<file path="config.mk">
export PLATFORM = asap7
export DESIGN_NAME = adder_arb
export DESIGN_NICKNAME = d
export VERILOG_FILES = /design/src/rtl/adder_arb_pkg.sv /design/src/rtl/adder_arb_cla.sv /design/src/rtl/adder_arb_rr_pick.sv /design/src/rtl/adder_arb.sv
export SDC_FILE = /design/constraint.sdc
export NUM_CORES = 1
export LEC_CHECK = 0
export ABC_CLOCK_PERIOD_IN_PS = 1446
export BUFFER_PORTS_ARGS = -buffer_cell BUFx2_ASAP7_75t_R
export CAP_MARGIN = 20
export CORE_MARGIN = 1.2
export CORE_UTILIZATION = 47
export CORNER = WC
export CTS_BUF_LIST = BUFx16f_ASAP7_75t_R
export CTS_CLUSTER_DIAMETER = 30
export DETAILED_ROUTE_END_ITERATION = 10
export GPL_TIMING_DRIVEN = 0
export PLACE_DENSITY = 0.76
export SLEW_MARGIN = 0
export SYNTH_ARGS = -nofsm -noshare
export SYNTH_HDL_FRONTEND = slang
export SYNTH_SLANG_ARGS = --single-unit
</file>
<file path="constraint.sdc">
# times in ps, capacitances in fF
create_clock -name clk -period 1446 [get_ports clk]
set_input_delay 289.2 -clock clk [delete_from_list [all_inputs] [get_ports clk]]
set_output_delay 289.2 -clock clk [all_outputs]
set_load 1 [all_outputs]
</file>
<file path="src/rtl/adder_arb_pkg.sv">
// Shared constants and operation encoding for the arbitrated add/sub unit.
package adder_arb_pkg;

    localparam int W_DEF    = 32;
    localparam int NREQ_DEF = 4;
    localparam int ID_W_DEF = $clog2(NREQ_DEF);
    localparam int CNT_W    = 32;

    typedef enum logic {
        OP_ADD = 1'b0,
        OP_SUB = 1'b1
    } op_e;

endpackage

</file>
<file path="src/rtl/adder_arb_cla.sv">
// Add/subtract datapath built from 4-bit carry-lookahead groups chained by group carry.
module adder_arb_cla #(
    parameter int W = 32
) (
    input  logic [W-1:0] a,
    input  logic [W-1:0] b,
    input  logic         sub,
    output logic [W-1:0] sum
);

    localparam int NG = (W + 3) / 4;
    localparam int WP = NG * 4;

    logic [WP-1:0] a_x, b_x, g, p, c, s;
    logic          gc;

    always_comb begin
        a_x = '0;
        b_x = '0;
        a_x[W-1:0] = a;
        b_x[W-1:0] = sub ? ~b : b;
        g  = a_x & b_x;
        p  = a_x ^ b_x;
        c  = '0;
        gc = sub;
        for (int k = 0; k < NG; k++) begin
            c[4*k]   = gc;
            c[4*k+1] = g[4*k] | (p[4*k] & gc);
            c[4*k+2] = g[4*k+1] | (p[4*k+1] & g[4*k]) | (p[4*k+1] & p[4*k] & gc);
            c[4*k+3] = g[4*k+2] | (p[4*k+2] & g[4*k+1]) | (p[4*k+2] & p[4*k+1] & g[4*k])
                     | (p[4*k+2] & p[4*k+1] & p[4*k] & gc);
            // Group carry-out feeds the next group; the final one is the discarded carry.
            gc = g[4*k+3] | (p[4*k+3] & g[4*k+2]) | (p[4*k+3] & p[4*k+2] & g[4*k+1])
               | (p[4*k+3] & p[4*k+2] & p[4*k+1] & g[4*k])
               | (p[4*k+3] & p[4*k+2] & p[4*k+1] & p[4*k] & gc);
        end
        s = p ^ c;
    end

    assign sum = s[W-1:0];

endmodule

</file>
<file path="src/rtl/adder_arb_rr_pick.sv">
// Combinational round-robin select: first set request at or above the pointer, wrapping.
module rr_pick #(
    parameter int NREQ = 4,
    parameter int IDW  = 2
) (
    input  logic [NREQ-1:0] req,
    input  logic [IDW-1:0]  ptr,
    output logic [NREQ-1:0] grant,
    output logic [IDW-1:0]  idx,
    output logic            any
);

    always_comb begin
        grant = '0;
        idx   = '0;
        any   = 1'b0;
        for (int k = 0; k < NREQ; k++) begin
            if (!any && req[(int'(ptr) + k) % NREQ]) begin
                any = 1'b1;
                grant[(int'(ptr) + k) % NREQ] = 1'b1;
                idx = IDW'((int'(ptr) + k) % NREQ);
            end
        end
    end

endmodule

</file>
<file path="src/rtl/adder_arb.sv">
// Round-robin arbitrated shared add/sub unit with a single-entry result slot.
module adder_arb
    import adder_arb_pkg::*;
#(
    parameter int NREQ = NREQ_DEF,
    parameter int W    = W_DEF
) (
    input  logic                     clk,
    input  logic                     rst,
    input  logic [NREQ-1:0]          req_valid,
    output logic [NREQ-1:0]          req_ready,
    input  logic [NREQ*W-1:0]        req_a,
    input  logic [NREQ*W-1:0]        req_b,
    input  logic [NREQ-1:0]          req_sub,
    output logic                     rsp_valid,
    input  logic                     rsp_ready,
    output logic [$clog2(NREQ)-1:0]  rsp_id,
    output logic [W-1:0]             rsp_r,
    output logic [CNT_W-1:0]         op_count
);

    localparam int IDW = $clog2(NREQ);

    logic [IDW-1:0]   ptr_q, ptr_d;
    logic             rsp_valid_q, rsp_valid_d;
    logic [IDW-1:0]   rsp_id_q, rsp_id_d;
    logic [W-1:0]     rsp_r_q, rsp_r_d;
    logic [CNT_W-1:0] op_count_q, op_count_d;

    logic [NREQ-1:0] grant;
    logic [IDW-1:0]  pick_idx;
    logic            pick_any;
    logic            can_accept;
    logic            transfer;
    logic [W-1:0]    a_sel, b_sel, sum;
    op_e             op_sel;

    rr_pick #(.NREQ(NREQ), .IDW(IDW)) u_pick (
        .req   (req_valid),
        .ptr   (ptr_q),
        .grant (grant),
        .idx   (pick_idx),
        .any   (pick_any)
    );

    // The slot refills in the same cycle it drains, so throughput is one result per cycle.
    assign can_accept = !rsp_valid_q || rsp_ready;
    assign transfer   = pick_any && can_accept && !rst;
    assign req_ready  = rst ? '0 : (grant & {NREQ{can_accept}});

    always_comb begin
        a_sel  = '0;
        b_sel  = '0;
        op_sel = OP_ADD;
        for (int i = 0; i < NREQ; i++) begin
            if (grant[i]) begin
                a_sel  = req_a[i*W +: W];
                b_sel  = req_b[i*W +: W];
                op_sel = req_sub[i] ? OP_SUB : OP_ADD;
            end
        end
    end

    adder_arb_cla #(.W(W)) u_cla (
        .a   (a_sel),
        .b   (b_sel),
        .sub (op_sel == OP_SUB),
        .sum (sum)
    );

    always_comb begin
        ptr_d       = ptr_q;
        rsp_valid_d = rsp_valid_q;
        rsp_id_d    = rsp_id_q;
        rsp_r_d     = rsp_r_q;
        op_count_d  = op_count_q;
        if (transfer) begin
            rsp_valid_d = 1'b1;
            rsp_id_d    = pick_idx;
            rsp_r_d     = sum;
            op_count_d  = op_count_q + 1'b1;
            ptr_d       = (pick_idx == IDW'(NREQ - 1)) ? '0 : pick_idx + 1'b1;
        end else if (rsp_ready) begin
            rsp_valid_d = 1'b0;
        end
    end

    always_ff @(posedge clk or posedge rst) begin
        if (rst) begin
            ptr_q       <= '0;
            rsp_valid_q <= 1'b0;
            rsp_id_q    <= '0;
            rsp_r_q     <= '0;
            op_count_q  <= '0;
        end else begin
            ptr_q       <= ptr_d;
            rsp_valid_q <= rsp_valid_d;
            rsp_id_q    <= rsp_id_d;
            rsp_r_q     <= rsp_r_d;
            op_count_q  <= op_count_d;
        end
    end

    assign rsp_valid = rsp_valid_q;
    assign rsp_id    = rsp_id_q;
    assign rsp_r     = rsp_r_q;
    assign op_count  = op_count_q;

endmodule

</file>
**Word level (Yosys, flattened, before mapping)**

Index checks and enable logic that the tools add are counted.

- Output and inout port bits: 71
- Logic and storage cells: 298
- Bits in read-only memories: 0
- Bits in writable memories: 0
- Input bits: 267
- Latch bits: 0
- Flip-flop bits (word level): 69
- Memories: 0

- Reduce and logical (&&, ||, !) cells: 19
- Div/mod/pow operators: 0
- Equality and inequality tests: 1
- Bitwise operators: 208
- Multiplexer cells: 52
- Multiply operators: 0
- $add $sub $neg: 5
- Magnitude comparators: 8
- Shift operators: 0

Operator list:

| cell | number |
|---|---|
| 32-bit two-way mux | 9 |
| 1-bit AND | 121 |
| 1-bit bitwise OR | 76 |
| 32-bit bitwise XOR | 2 |
| 32-bit by 1-bit adder with 32-bit output, second input constant | 1 |
| 32-bit NOT | 1 |
| 31-bit AND | 1 |
| 1-bit two-way mux | 25 |
| 4-bit two-way mux | 5 |
| 3-bit by 4-bit less-than comparator with 1-bit output, second input constant | 3 |
| 4-bit bitwise OR | 3 |
| 2-bit two-way mux | 5 |
| 3-bit by 1-bit >= comparator with 1-bit output, second input constant | 3 |
| 1-bit logical AND | 9 |
| 1-bit binary-select mux with 2-bit select | 4 |
| 1-bit demux with 2-bit select | 4 |
| 2-bit OR reduction | 3 |
| 1-bit zero test | 5 |
| 2-bit by 1-bit adder with 2-bit output, second input constant | 2 |
| 2-bit adder, second input constant | 2 |
| 4-bit AND | 1 |
| 1-bit AND, first input constant | 3 |
| 2-bit by 3-bit less-than comparator with 1-bit output, second input constant | 1 |
| 2-bit equality test, second input constant | 1 |
| 3 further kinds | 3 |

**Depth between registers and ports, before layout**

Gate-level depths: netlist (run 1).

- Depth after elaboration: 41
- Mapped depth: 23
- Gate-level depth less buffers: 18

**Hierarchy**

A second synthesis (run 1) with hierarchy kept.

- Cells, all modules: 871
- Area total of the unflattened synthesis: 111.362 µm²

By module, submodules not included:

| module | area each (µm²) | sequential area each (µm²) | cells each | times used |
|---|---|---|---|---|
| adder_arb | 73.396 | 26.157 | 553 | 1 |
| adder_arb_cla | 34.015 | 0.000 | 282 | 1 |
| rr_pick | 3.951 | 0.000 | 36 | 1 |

**Worst setup path before layout (run 1)**

Ideal clock, no wire load.

- Kind: input to register
- Start point: input rst
- End point: register op_count_q[31], in the netlist op_count[31]
- Setup time: 37.3 ps
- Arrival time: 1371.9 ps
- Stages: 13
- Data required time: 1408.7 ps
- Slack: 36.8 ps
- Path buffers: 0
- Path through: INVx1 -> OA21x2 -> NAND2x1 -> OR5x1 -> OR4x1 -> OR3x1 -> OR3x1 -> OR4x1 -> OR3x1 -> OR3x1 -> OR2x2 -> OR3x1 -> XNOR2x1

- Cells in the longest elaborated chain, start to end: 2

Ends and longest elaborated chain:

| element | line | RTL |
|---|---|---|
| start, declared | adder_arb.sv:9 | `input logic rst,` |
| 1-bit zero test (no line) | n/a |  |
| 1-bit logical AND | adder_arb.sv:48 | `assign transfer = pick_any && can_accept && !rst;` |
| end signal, assigned | adder_arb.sv:100 | `op_count_q <= op_count_d;` |
| end, declared | adder_arb.sv:28 | `logic [CNT_W-1:0] op_count_q, op_count_d;` |

Every way passes these cells.
A chain may end at the register's enable or synchronous reset.

**Worst setup path after layout (run 1)**

- Start point: input req_valid[2]
- End point: register rsp_r_q[27], in the netlist rsp_r[27]

- Cells in the longest elaborated chain, start to end: 37
- Elaborated cells on any way between the ends: 121
- Those cells by class: 32 x mux; 81 x bitwise; 8 x reduce/logical

Ends and longest elaborated chain:

| element | line | RTL |
|---|---|---|
| start, declared | adder_arb.sv:10 | `input logic [NREQ-1:0] req_valid,` |
| 1-bit binary-select mux with 2-bit select | adder_arb_rr_pick.sv:18 | `if (!any && req[(int'(ptr) + k) % NREQ]) begin` |
| 1-bit two-way mux (not written as such) | adder_arb_rr_pick.sv:18 |  |
| 1-bit two-way mux | adder_arb_rr_pick.sv:18 |  |
| 1-bit zero test | adder_arb_rr_pick.sv:18 |  |
| 1-bit logical AND | adder_arb_rr_pick.sv:18 |  |
| 1-bit two-way mux | adder_arb_rr_pick.sv:18 |  |
| 1-bit zero test | adder_arb_rr_pick.sv:18 |  |
| 1-bit logical AND | adder_arb_rr_pick.sv:18 |  |
| (+21 left out) | n/a |  |
| 1-bit bitwise OR | adder_arb_cla.sv:35 | `\| (p[4*k+3] & p[4*k+2] & p[4*k+1] & p[4*k] & gc);` |
| 1-bit AND | adder_arb_cla.sv:35 |  |
| 1-bit bitwise OR | adder_arb_cla.sv:35 |  |
| 1-bit AND | adder_arb_cla.sv:35 |  |
| 1-bit bitwise OR | adder_arb_cla.sv:35 |  |
| 1-bit AND | adder_arb_cla.sv:31 | `\| (p[4*k+2] & p[4*k+1] & p[4*k] & gc);` |
| 1-bit bitwise OR | adder_arb_cla.sv:31 |  |
| 32-bit bitwise XOR | adder_arb_cla.sv:37 | `s = p ^ c;` |
| end signal, assigned | adder_arb.sv:99 | `rsp_r_q <= rsp_r_d;` |
| end, declared | adder_arb.sv:27 | `logic [W-1:0] rsp_r_q, rsp_r_d;` |

Several ways; a longest one is shown, not always the timed one. The select of a mux whose other input is x is not followed.

==> results.toml, run 1 <==
[clock_network]
numCtsBuffers = 9
postCtsSetupBuffers = 0
clock_latency_ps = 64
clk_root_buffer_cell = "BUFx16f"
cts_sinks = 69
cts.htree.levels = 3
clk_pin_slew_worst_paths_ps = 14
cts_resized = 0
cts_tree = "done"
clockBufferDepth = 2
postCtsHoldBufs = 0

[logic_synthesis]
yosys_warnings = 1
synth_compound_area_share_pct = 31.0
synth_comb_area_leader = "compound AO/OA/AOI/OAI gates"
synth_flop_cell = "DFFASRHQNx1"
syn_inst = 861
synth_area_um2 = 111
yosys.area_share.simple_pct = 18.0
ys_ff_latch = 69
synth_fa_ha_area_share_pct = 4.97
async_reset_ff_share_pct = 100
synth_xor_area_share_pct = 13.4
ys_types = 45
seq_area_frac_synth_pct = 23.7
syn_avg_cell_area_um2 = 0.128

[floorplanning]
die_area_um2 = 314
core_area_um2 = 231
rows = 56
die_width_um = 17.7
num_io_pins = 338
fp.dieH_um = 17.7
start_util_pct = 47.8

[route]
wl_per_cell_um = 2.47
drtPass1Iterations = 5
vias_per_cell = 7.55
drtIter0Drc = 254
drt_wl_total_um = 3440
num_vias = 10515
drc = 0
ant_nets = 0

[cells_and_area]
num_antenna_cells = 0
area_growth_pct = 31.2
layout_commonest_cell = "BUFx2"
drive_gt1_share_pct = 57.7
final_nets = 1560
final_util_pct = 62.8
final_area_um2 = 145
final_cell_mix = "BUFx2, INVx1, AO21x1"

[timing]
skew_ps = 4.31
slew_headroom_pct = 48.6
drv_slew = 0
worst_slew_pin_slew_ps = 164
timing.final.crit_share_pct = 86.1
setup_slack_ps = 201
max_freq_ghz = 0.803
period_needed_ps = 1245
setup_viol = 0
hold_ws_ps = 83.8
hold_viol_final = 0
rsz0062_at_grt = "false"

[power]
power.density_nw_per_um2 = 2980
p_total_w = 0.000433
peakVddDrop_mv = 1.24
leakage_nw = 1520

[placement]
hpwl_um = 2920
post_dp_cell_area_um2 = 142
place_congestion = 0.644
pre_cts_slack_ps = 147
place.port_buffers = 335

[critical_path]
start_kind = "input port"
critPathKind = "input port to flop"
endpoint_kind = "flop"
arrival_ps = 1274
worstPathMaxFanout = 10
worstPathRequired_ps = 1475

[global_routing]
overflow = 0
grt_max_degree = 32
grt_pass1_wl_um = 5160
grt_util_all_layers_pct = 12.7
grt_pass1_vias = 9775

[run_status]
status = "finished, final reports clean"

[worst_hold_path]
hp-class = "flop to flop"

[run]
maxCapViolCount = 0
-- power breakdown --
group	total [W]	leakage, nW	internal, W	switching (W)
clock network	0.0000521	67.2	0.0000340	0.0000181
logic	0.000311	1280	0.000169	0.000141
registers	0.0000697	169	0.0000626	0.00000694
total	0.000433	1520	0.000265	0.000166
-- state kept, by name (all words and copies together) (netlist names) --
name / flops
rsp_id: 2
op_count: 32
ptr_q: 2
rsp_valid: 1
rsp_r: 32
-- final cells by class --
cell class / count / area [um2]
plain buffers: 71 / 5.53
clock buffers: 9 / 2.89
clock inverters: 5 / 0.292
fillers: 1334 / 86.1
inverters: 99 / 4.37
multi-input cells: 621 / 74.4
flip-flops and latches: 69 / 26.2
well taps: 112 / 3.27
tie cells: 69 / 3.02
repair buffers: 337 / 25.1
-- logic make-up after synthesis --
logic type	count (synthesis)
flops	69
xor+xnor	92
other cells	1
simple gates	217
compound gates	279
fa+ha+maj	33
buf+inv	170
-- final timing paths --
path	depth (start not counted)	slack [ps]	end	startpoint
worst max register to register	20	338	rsp_r[27]	ptr_q[1]
max in group asynchronous	3	1124	rsp_r[29]	rst
min in group asynchronous	2	241	op_count[25]	rst
worst min-delay path	1	84	rsp_id[0]	rsp_id[0]
worst min register to register	1	84	rsp_id[0]	rsp_id[0]
worst max-delay path	21	201	rsp_r[27]	req_valid[2]
-- synthesized netlist by cell type, types with 2 or more instances --
| master | n | area, um2 |
|---|---|---|
| INVx1 | 98 | 4.29 |
| AO21x1 | 74 | 6.47 |
| XNOR2x2 | 73 | 11.7 |
| DFFASRHQNx1 | 69 | 26.2 |
| AND2x2 | 68 | 5.95 |
| BUFx2 | 59 | 4.30 |
| AO222x2 | 45 | 7.87 |
| OA21x2 | 37 | 3.78 |
| OA211x2 | 31 | 3.62 |
| AND3x1 | 28 | 2.45 |
| NAND2x1 | 28 | 2.45 |
| OR3x1 | 28 | 2.45 |
| AO32x1 | 21 | 2.45 |
| OR4x1 | 21 | 2.14 |
| OAI21x1 | 20 | 2.33 |
| XOR2x2 | 18 | 2.89 |
| AOI21x1 | 17 | 1.98 |
| MAJx2 | 17 | 2.23 |
| FAx1 | 16 | 3.27 |
| NOR2x1 | 12 | 1.05 |
| AND4x1 | 11 | 1.12 |
| OR2x2 | 11 | 0.962 |
| AO221x1 | 7 | 1.02 |
| BUFx3 | 7 | 0.612 |
| AO211x2 | 6 | 1.40 |
| AO22x1 | 4 | 0.525 |
| AOI211x1 | 4 | 0.700 |
| BUFx4f | 4 | 0.467 |
| OA22x2 | 4 | 0.583 |
| AOI221x1 | 3 | 0.612 |
| NAND3x1 | 3 | 0.481 |
| AND5x1 | 2 | 0.233 |
| OAI22x1 | 2 | 0.292 |
| OR5x1 | 2 | 0.233 |
-- per-stage QoR --
| stage | setup TNS, ps | instances |
|---|---|---|
| 2_1_floorplan | 0 | 929 |
| 3_3_place_gp | -720 | 1376 |
| 3_5_place_dp | 0 | 1378 |
| 4_1_cts | 0 | 1392 |
| 5_1_grt | 0 | 1392 |
| 6_report | 0 | 1392 |
-- critical path, cell delays in order --
cell and delay (ps):
BUFx2 26, BUFx4f 40, NOR2x1 51, OA211x2 67
OR3x1 57, AOI211x1 86, BUFx4f 73, XNOR2x2 67
XOR2x2 56, AND3x1 42, AO21x1 36, OA31x2 41
OA21x2 31, BUFx3 30, AO21x1 29, BUFx2 33
FAx1 40, MAJx2 54, MAJx2 44, XOR2x2 49
OA21x2 29
-- layer usage --
| layer | GRT usage (%) | wire length [um] |
|---|---|---|
| M3 | 24.3 | 1560 |
| M5 | 5.26 | 230 |
| M4 | 6.40 | 542 |
| M6 | 0 | 0 |
| M2 | 26.7 | 1110 |
| M7 | 0 | 0 |
Note: power is estimated with default switching activity, not from simulation.
==> inputs of run 2 (changes only) <==
--- a/config.mk
+++ b/config.mk
@@ -14,7 +14,6 @@
 export CTS_BUF_LIST = BUFx16f_ASAP7_75t_R
 export CTS_CLUSTER_DIAMETER = 30
 export DETAILED_ROUTE_END_ITERATION = 10
-export GPL_TIMING_DRIVEN = 0
 export PLACE_DENSITY = 0.76
 export SLEW_MARGIN = 0
 export SYNTH_ARGS = -nofsm -noshare
==> run 2 against run 1 <==
Net effect:
- largest power group unchanged
- hold slack lost 0.71 ps
- sequential cell count is the same
- total power shrank 2.6%
- via count shrank 4.1%
- sequential power is essentially flat
- combinational power shrank 4%
- wire length shrank 7.3%
- core utilization shrank 2.1 points
- clock power is essentially flat
==> results.toml, run 2 (synthesized netlist as in run 1, its figures left out) <==
[power]
leakage_nw = 1440
power.density_nw_per_um2 = 3010
p_total_w = 0.000421
peakVddDrop_mv = 1.39

[route]
wl_m4_um = 471
drtPass1Iterations = 4
wl_per_cell_um = 2.39
drc = 0
ant_nets = 0
wl_m2_um = 1070
drtIter0Drc = 244
drt_wl_total_um = 3190
num_vias = 10081
route.m3.wl_um = 1440
vias_per_cell = 7.55

[cells_and_area]
final_area_um2 = 140
final_nets = 1502
drive_gt1_share_pct = 55.8
layout_commonest_cell = "BUFx2"
final_util_pct = 60.6
multiInputGateArea_um2 = 74.5
seqCellArea_um2 = 26.2
area_growth_pct = 26.8
final_cell_mix = "BUFx2, INVx1, AO21x1"
fill_cells = 1295
num_antenna_cells = 0

[placement]
place_congestion = 0.626
post_dp_cell_area_um2 = 137
hpwl_um = 2660
place.port_buffers = 337

[clock_network]
postCtsHoldBufs = 0
clk_pin_slew_worst_paths_ps = 14
clk_root_buffer_cell = "BUFx16f"
cts_tree = "done"
numCtsBuffers = 9
cts_sinks = 69
postCtsSetupBuffers = 0
clockBufferDepth = 2
cts.htree.levels = 3
cts_resized = 0
clock_latency_ps = 64

[critical_path]
r2r-start = "ptr_q[0]"
worstPathRequired_ps = 1496
critPathSlowestCell = "OA211x2"
cp_num_buf_inv = 5
r2r_setup_slack_ps = 286
critPathKind = "input port to flop"
cp_cell_sequence = "BUFx2 > INVx1 > OA21x2 > OA211x2 > BUFx2 > AO222x2 > AO21x1 > OA211x2 > AO221x1 > AO21x1 > OR2x2 > AO21x1 > FAx1 > INVx1 > MAJx2 > INVx1 > MAJx2 > XNOR2x2 > OA21x2"
endpoint_kind = "flop"
reg2reg_depth = 18
start_kind = "input port"
worstPathMaxFanout = 21
arrival_ps = 1312
slowest_delay_ps = 108
crit_family = "compound AO/OA/AOI/OAI gates"
r2r_end = "rsp_r[27]"

[global_routing]
grt_max_degree = 64
grt_pass1_wl_um = 4850
grt_pass1_vias = 9427
grt_util_all_layers_pct = 11.8
overflow = 0

[timing]
skew_ps = 4.20
max_freq_ghz = 0.792
fin_setup_tns_ps = 0
rsz0062_at_grt = "false"
slew_headroom_pct = 32.0
setup_viol = 0
worst_slew_pin_slew_ps = 218
hold_viol_final = 0
timing.final.crit_share_pct = 87.3
period_needed_ps = 1262
drv_slew = 0

[floorplanning]
rows = 56
start_util_pct = 47.8
die_area_um2 = 314
die_width_um = 17.7
fp.dieH_um = 17.7
core_area_um2 = 231
num_io_pins = 338

[worst_hold_path]
worstHoldStart = "rsp_id[0]"
hp-class = "flop to flop"
hold_end = "rsp_id[0]"
hold_depth = 1

[run]
maxCapViolCount = 0

[run_status]
status = "finished, final reports clean"
[run 2: power breakdown]
| part | internal (W) | leakage, nW | switching, W |
|---|---|---|---|
| logic | 0.000161 | 1200 | 0.000137 |
| registers | 0.0000626 | 169 | 0.00000706 |
| clock network | 0.0000340 | 67.2 | 0.0000179 |
[run 2: area by class of cell]
type | instances | area share, %
Multi-Input combinational cell | 621 | 53.1
Sequential cell | 69 | 18.7
Timing Repair Buffer | 350 | 18.3
Inverter | 99 | 3.12
Tap cell | 112 | 2.33
Tie cell | 69 | 2.15
Clock buffer | 9 | 2.06
Clock inverter | 6 | 0.229
[run 2: per-stage QoR]
stage               cells  hold slack, ps  setup WS [ps]
floorplan             929            79.0           36.8
global placement     1320            83.3            144
detailed placement   1320            83.2            132
CTS                  1335            83.3            196
global route         1335            85.4            155
finish               1335            83.1            184
[run 2: worst max path at each step]
stage            startpoint            to  slack (ps)  depth (start not counted)
3_3_place_gp   req_valid[1]     rsp_r[27]         144                         18
4_1_cts        req_valid[1]     rsp_r[27]         196                         18
2_1_floorplan           rst  op_count[31]          37                         13
6_report       req_valid[2]     rsp_r[19]         184                         19
3_5_place_dp   req_valid[1]     rsp_r[27]         132                         18
5_1_grt        req_valid[2]     rsp_r[27]         155                         18
[run 2: worst register-to-register path, stage by stage, from the launching register on]
cell and delay, ps:
DFFASRHQNx1 82, BUFx2 60, INVx1 101, BUFx2 83, OA211x2 104, BUFx2 94
AOI221x1 69, NAND2x1 59, XNOR2x2 66, AND3x1 29, AO21x1 37, OR3x1 45
OA21x2 45, AO21x1 46, FAx1 55, MAJx2 54, MAJx2 35, XOR2x2 34
OA21x2 29
[run 2: routing by layer]
metal	GRT usage, %	up-vias	share of wire [%]
M5	4.87	0	6.4
M3	22.2	896	45
M7	0	-	0
M1	-	3713	-
M2	25.5	5294	34
M6	0	0	0
M4	5.53	178	15
==> inputs of run 3 (changes only) <==
--- a/config.mk
+++ b/config.mk
@@ -5,16 +5,17 @@
 export SDC_FILE = /design/constraint.sdc
 export NUM_CORES = 1
 export LEC_CHECK = 0
+export ABC_AREA = 1
 export ABC_CLOCK_PERIOD_IN_PS = 1446
 export BUFFER_PORTS_ARGS = -buffer_cell BUFx2_ASAP7_75t_R
 export CAP_MARGIN = 20
 export CORE_MARGIN = 1.2
-export CORE_UTILIZATION = 47
+export CORE_UTILIZATION = 48
 export CORNER = WC
 export CTS_BUF_LIST = BUFx16f_ASAP7_75t_R
 export CTS_CLUSTER_DIAMETER = 30
 export DETAILED_ROUTE_END_ITERATION = 10
-export PLACE_DENSITY = 0.76
+export PLACE_DENSITY = 0.77
 export SLEW_MARGIN = 0
 export SYNTH_ARGS = -nofsm -noshare
 export SYNTH_HDL_FRONTEND = slang
==> run 3 against run 2 <==
Net effect:
- critical path type unchanged
- critical path depth rose by 7
- final cell count rose by 11%
- non-clock buffer count rose by 1
==> results.toml, run 3 <==
[clock_network]
cts_resized = 0
postCtsHoldBufs = 0
cts_tree = "done"
numCtsBuffers = 9
clk_pin_slew_worst_paths_ps = 14
clk_root_buffer_cell = "BUFx16f"
clockBufferDepth = 2
cts.htree.levels = 3
postCtsSetupBuffers = 0
cts_sinks = 69
clock_latency_ps = 66

[logic_synthesis]
seq_area_frac_synth_pct = 21.9
synth_area_um2 = 120
ys_ff_latch = 69
synth_top_area_share_pct = 21.9
syn_inst = 988
ys_types = 41
syn_avg_cell_area_um2 = 0.121
async_reset_ff_share_pct = 100
synth_commonest_cells = "INVx1, NAND2x1, NOR2x1"
yosys_warnings = 1
synth_most_common_cell = "INVx1"
yosysTopAreaCell = "DFFASRHQNx1"
synth_flop_cell = "DFFASRHQNx1"
synth.area.top_cells = "DFFASRHQNx1, XOR2x2, NAND2x1"

[cells_and_area]
final_nets = 1653
area_growth_pct = 25.8
drive_gt1_share_pct = 41.2
num_antenna_cells = 0
layout_commonest_cell = "BUFx2"
fill_cells = 1374
stdcell_count = 1487
final_cell_mix = "BUFx2, INVx1, NAND2x1"

[route]
drt_wl_total_um = 3190
drtIter0Drc = 213
ant_nets = 0
drc = 0
route.m3.wl_um = 1430
num_vias = 10162
wl_m4_um = 477
drtPass1Iterations = 4
wl_per_cell_um = 2.14
wl_m2_um = 1070
vias_per_cell = 6.83

[timing]
slew_headroom_pct = 20.1
drv_slew = 0
hold_viol_final = 0
worst_slew_pin_slew_ps = 256
skew_ps = 4.91
rsz0062_at_grt = "false"
period_needed_ps = 1305
max_freq_ghz = 0.766
timing.final.crit_share_pct = 90.3
fin_setup_tns_ps = 0
hold_ws_ps = 85.6
setup_viol = 0

[critical_path]
endpoint_kind = "flop"
critPathSlowestCell = "BUFx2"
worstPathRequired_ps = 1474
critPathKind = "input port to flop"
r2r_setup_slack_ps = 152
path_common_cell = "INVx1"
arrival_ps = 1333
start_kind = "input port"
worstPathMaxFanout = 17
slowest_delay_ps = 78

[global_routing]
grt_util_all_layers_pct = 11.5
grt_pass1_vias = 9778
overflow = 0
grt_pass1_wl_um = 4850
grt_max_degree = 62

[floorplanning]
die_width_um = 18.2
start_util_pct = 49.4
num_io_pins = 338
core_area_um2 = 242
rows = 57
die_area_um2 = 331
fp.dieH_um = 18.2

[run]
maxCapViolCount = 0

[placement]
dp.cells = 1473
place_congestion = 0.572
place.port_buffers = 337
hpwl_um = 2790

[run_status]
status = "finished, final reports clean"

[worst_hold_path]
hp-class = "flop to flop"
[run 3: cell count changes after synthesis, moves of 22 or more]
cell,delta
AO21x1,-32
AO221x1,+26
AO222x2,-45
OA21x2,-30
XNOR2x2,-64
AOI21x1,+41
OA211x2,-30
INVx1,+62
NAND2x1,+71
BUFx2,-25
OAI21x1,+25
XOR2x2,+70
OR3x1,-22
NOR2x1,+80
[run 3: final cells by class]
cell class                      instances  area, um2  area share [%]
Tap cell                              114       3.32            2.21
Clock inverter                          5      0.277           0.184
Timing Repair Buffer                  351       25.7            17.1
Multi-Input combinational cell        705       81.6            54.3
Tie cell                               69       3.02            2.01
Inverter                              165       7.36            4.90
Sequential cell                        69       26.2            17.4
Clock buffer                            9       2.89            1.92
[run 3: cells by family after synthesis]
| logic type | Yosys count | share of synthesized area [%] |
|---|---|---|
| AO/OA/AOI/OAI | 248 | 24.9 |
| buffers and inverters | 213 | 9.78 |
| flip-flops | 69 | 21.9 |
| AND/OR/NAND/NOR | 340 | 27.2 |
| adder cells (fa/ha/maj) | 19 | 3.06 |
| other | 1 | 0.0366 |
| XOR/XNOR | 98 | 13.2 |
[run 3: worst max-delay path: cells and delay by family]
family,cells,cell delay (ps)
buffers and inverters,7,261
AND/OR/NAND/NOR,9,306
AO/OA/AOI/OAI,7,277
adder cells (fa/ha/maj),2,132
XOR/XNOR,1,59
[run 3: path summary, 6_finish.rpt]
check | start | end | cells after the start
max | req_valid[3] | rsp_r[25] | 26
min | op_count[5] | op_count[5] | 1
max reg2reg | ptr_q[0] | rsp_r[25] | 26
min reg2reg | op_count[5] | op_count[5] | 1
max in group asynchronous | rst | op_count[14] | 3
min in group asynchronous | rst | rsp_valid | 2
[run 3: stage by stage]
stage          worst slack (ps)  utilization [%]  cell area [um2]
3_5_place_dp               78.5             60.9              147
3_3_place_gp               96.0             60.9              147
5_1_grt                    97.2             62.2              150
2_1_floorplan               235                -              123
4_1_cts                     144             62.2              150
6_report                    141             62.2              150
[run 3: metal layers]
| metal | track usage [%] | part of all wire (%) | up-vias |
|---|---|---|---|
| M6 | 0 | 0 | 0 |
| M2 | 25.6 | 33 | 5276 |
| M3 | 21.7 | 45 | 780 |
| M1 | - | - | 3904 |
| M4 | 4.98 | 15 | 202 |
| M7 | 0 | 0 | - |
| M5 | 4.21 | 6.7 | 0 |
Power of run 3 is not shown: default switching activity piles up to over one toggle a cycle in this logic, so the estimate is an artifact.
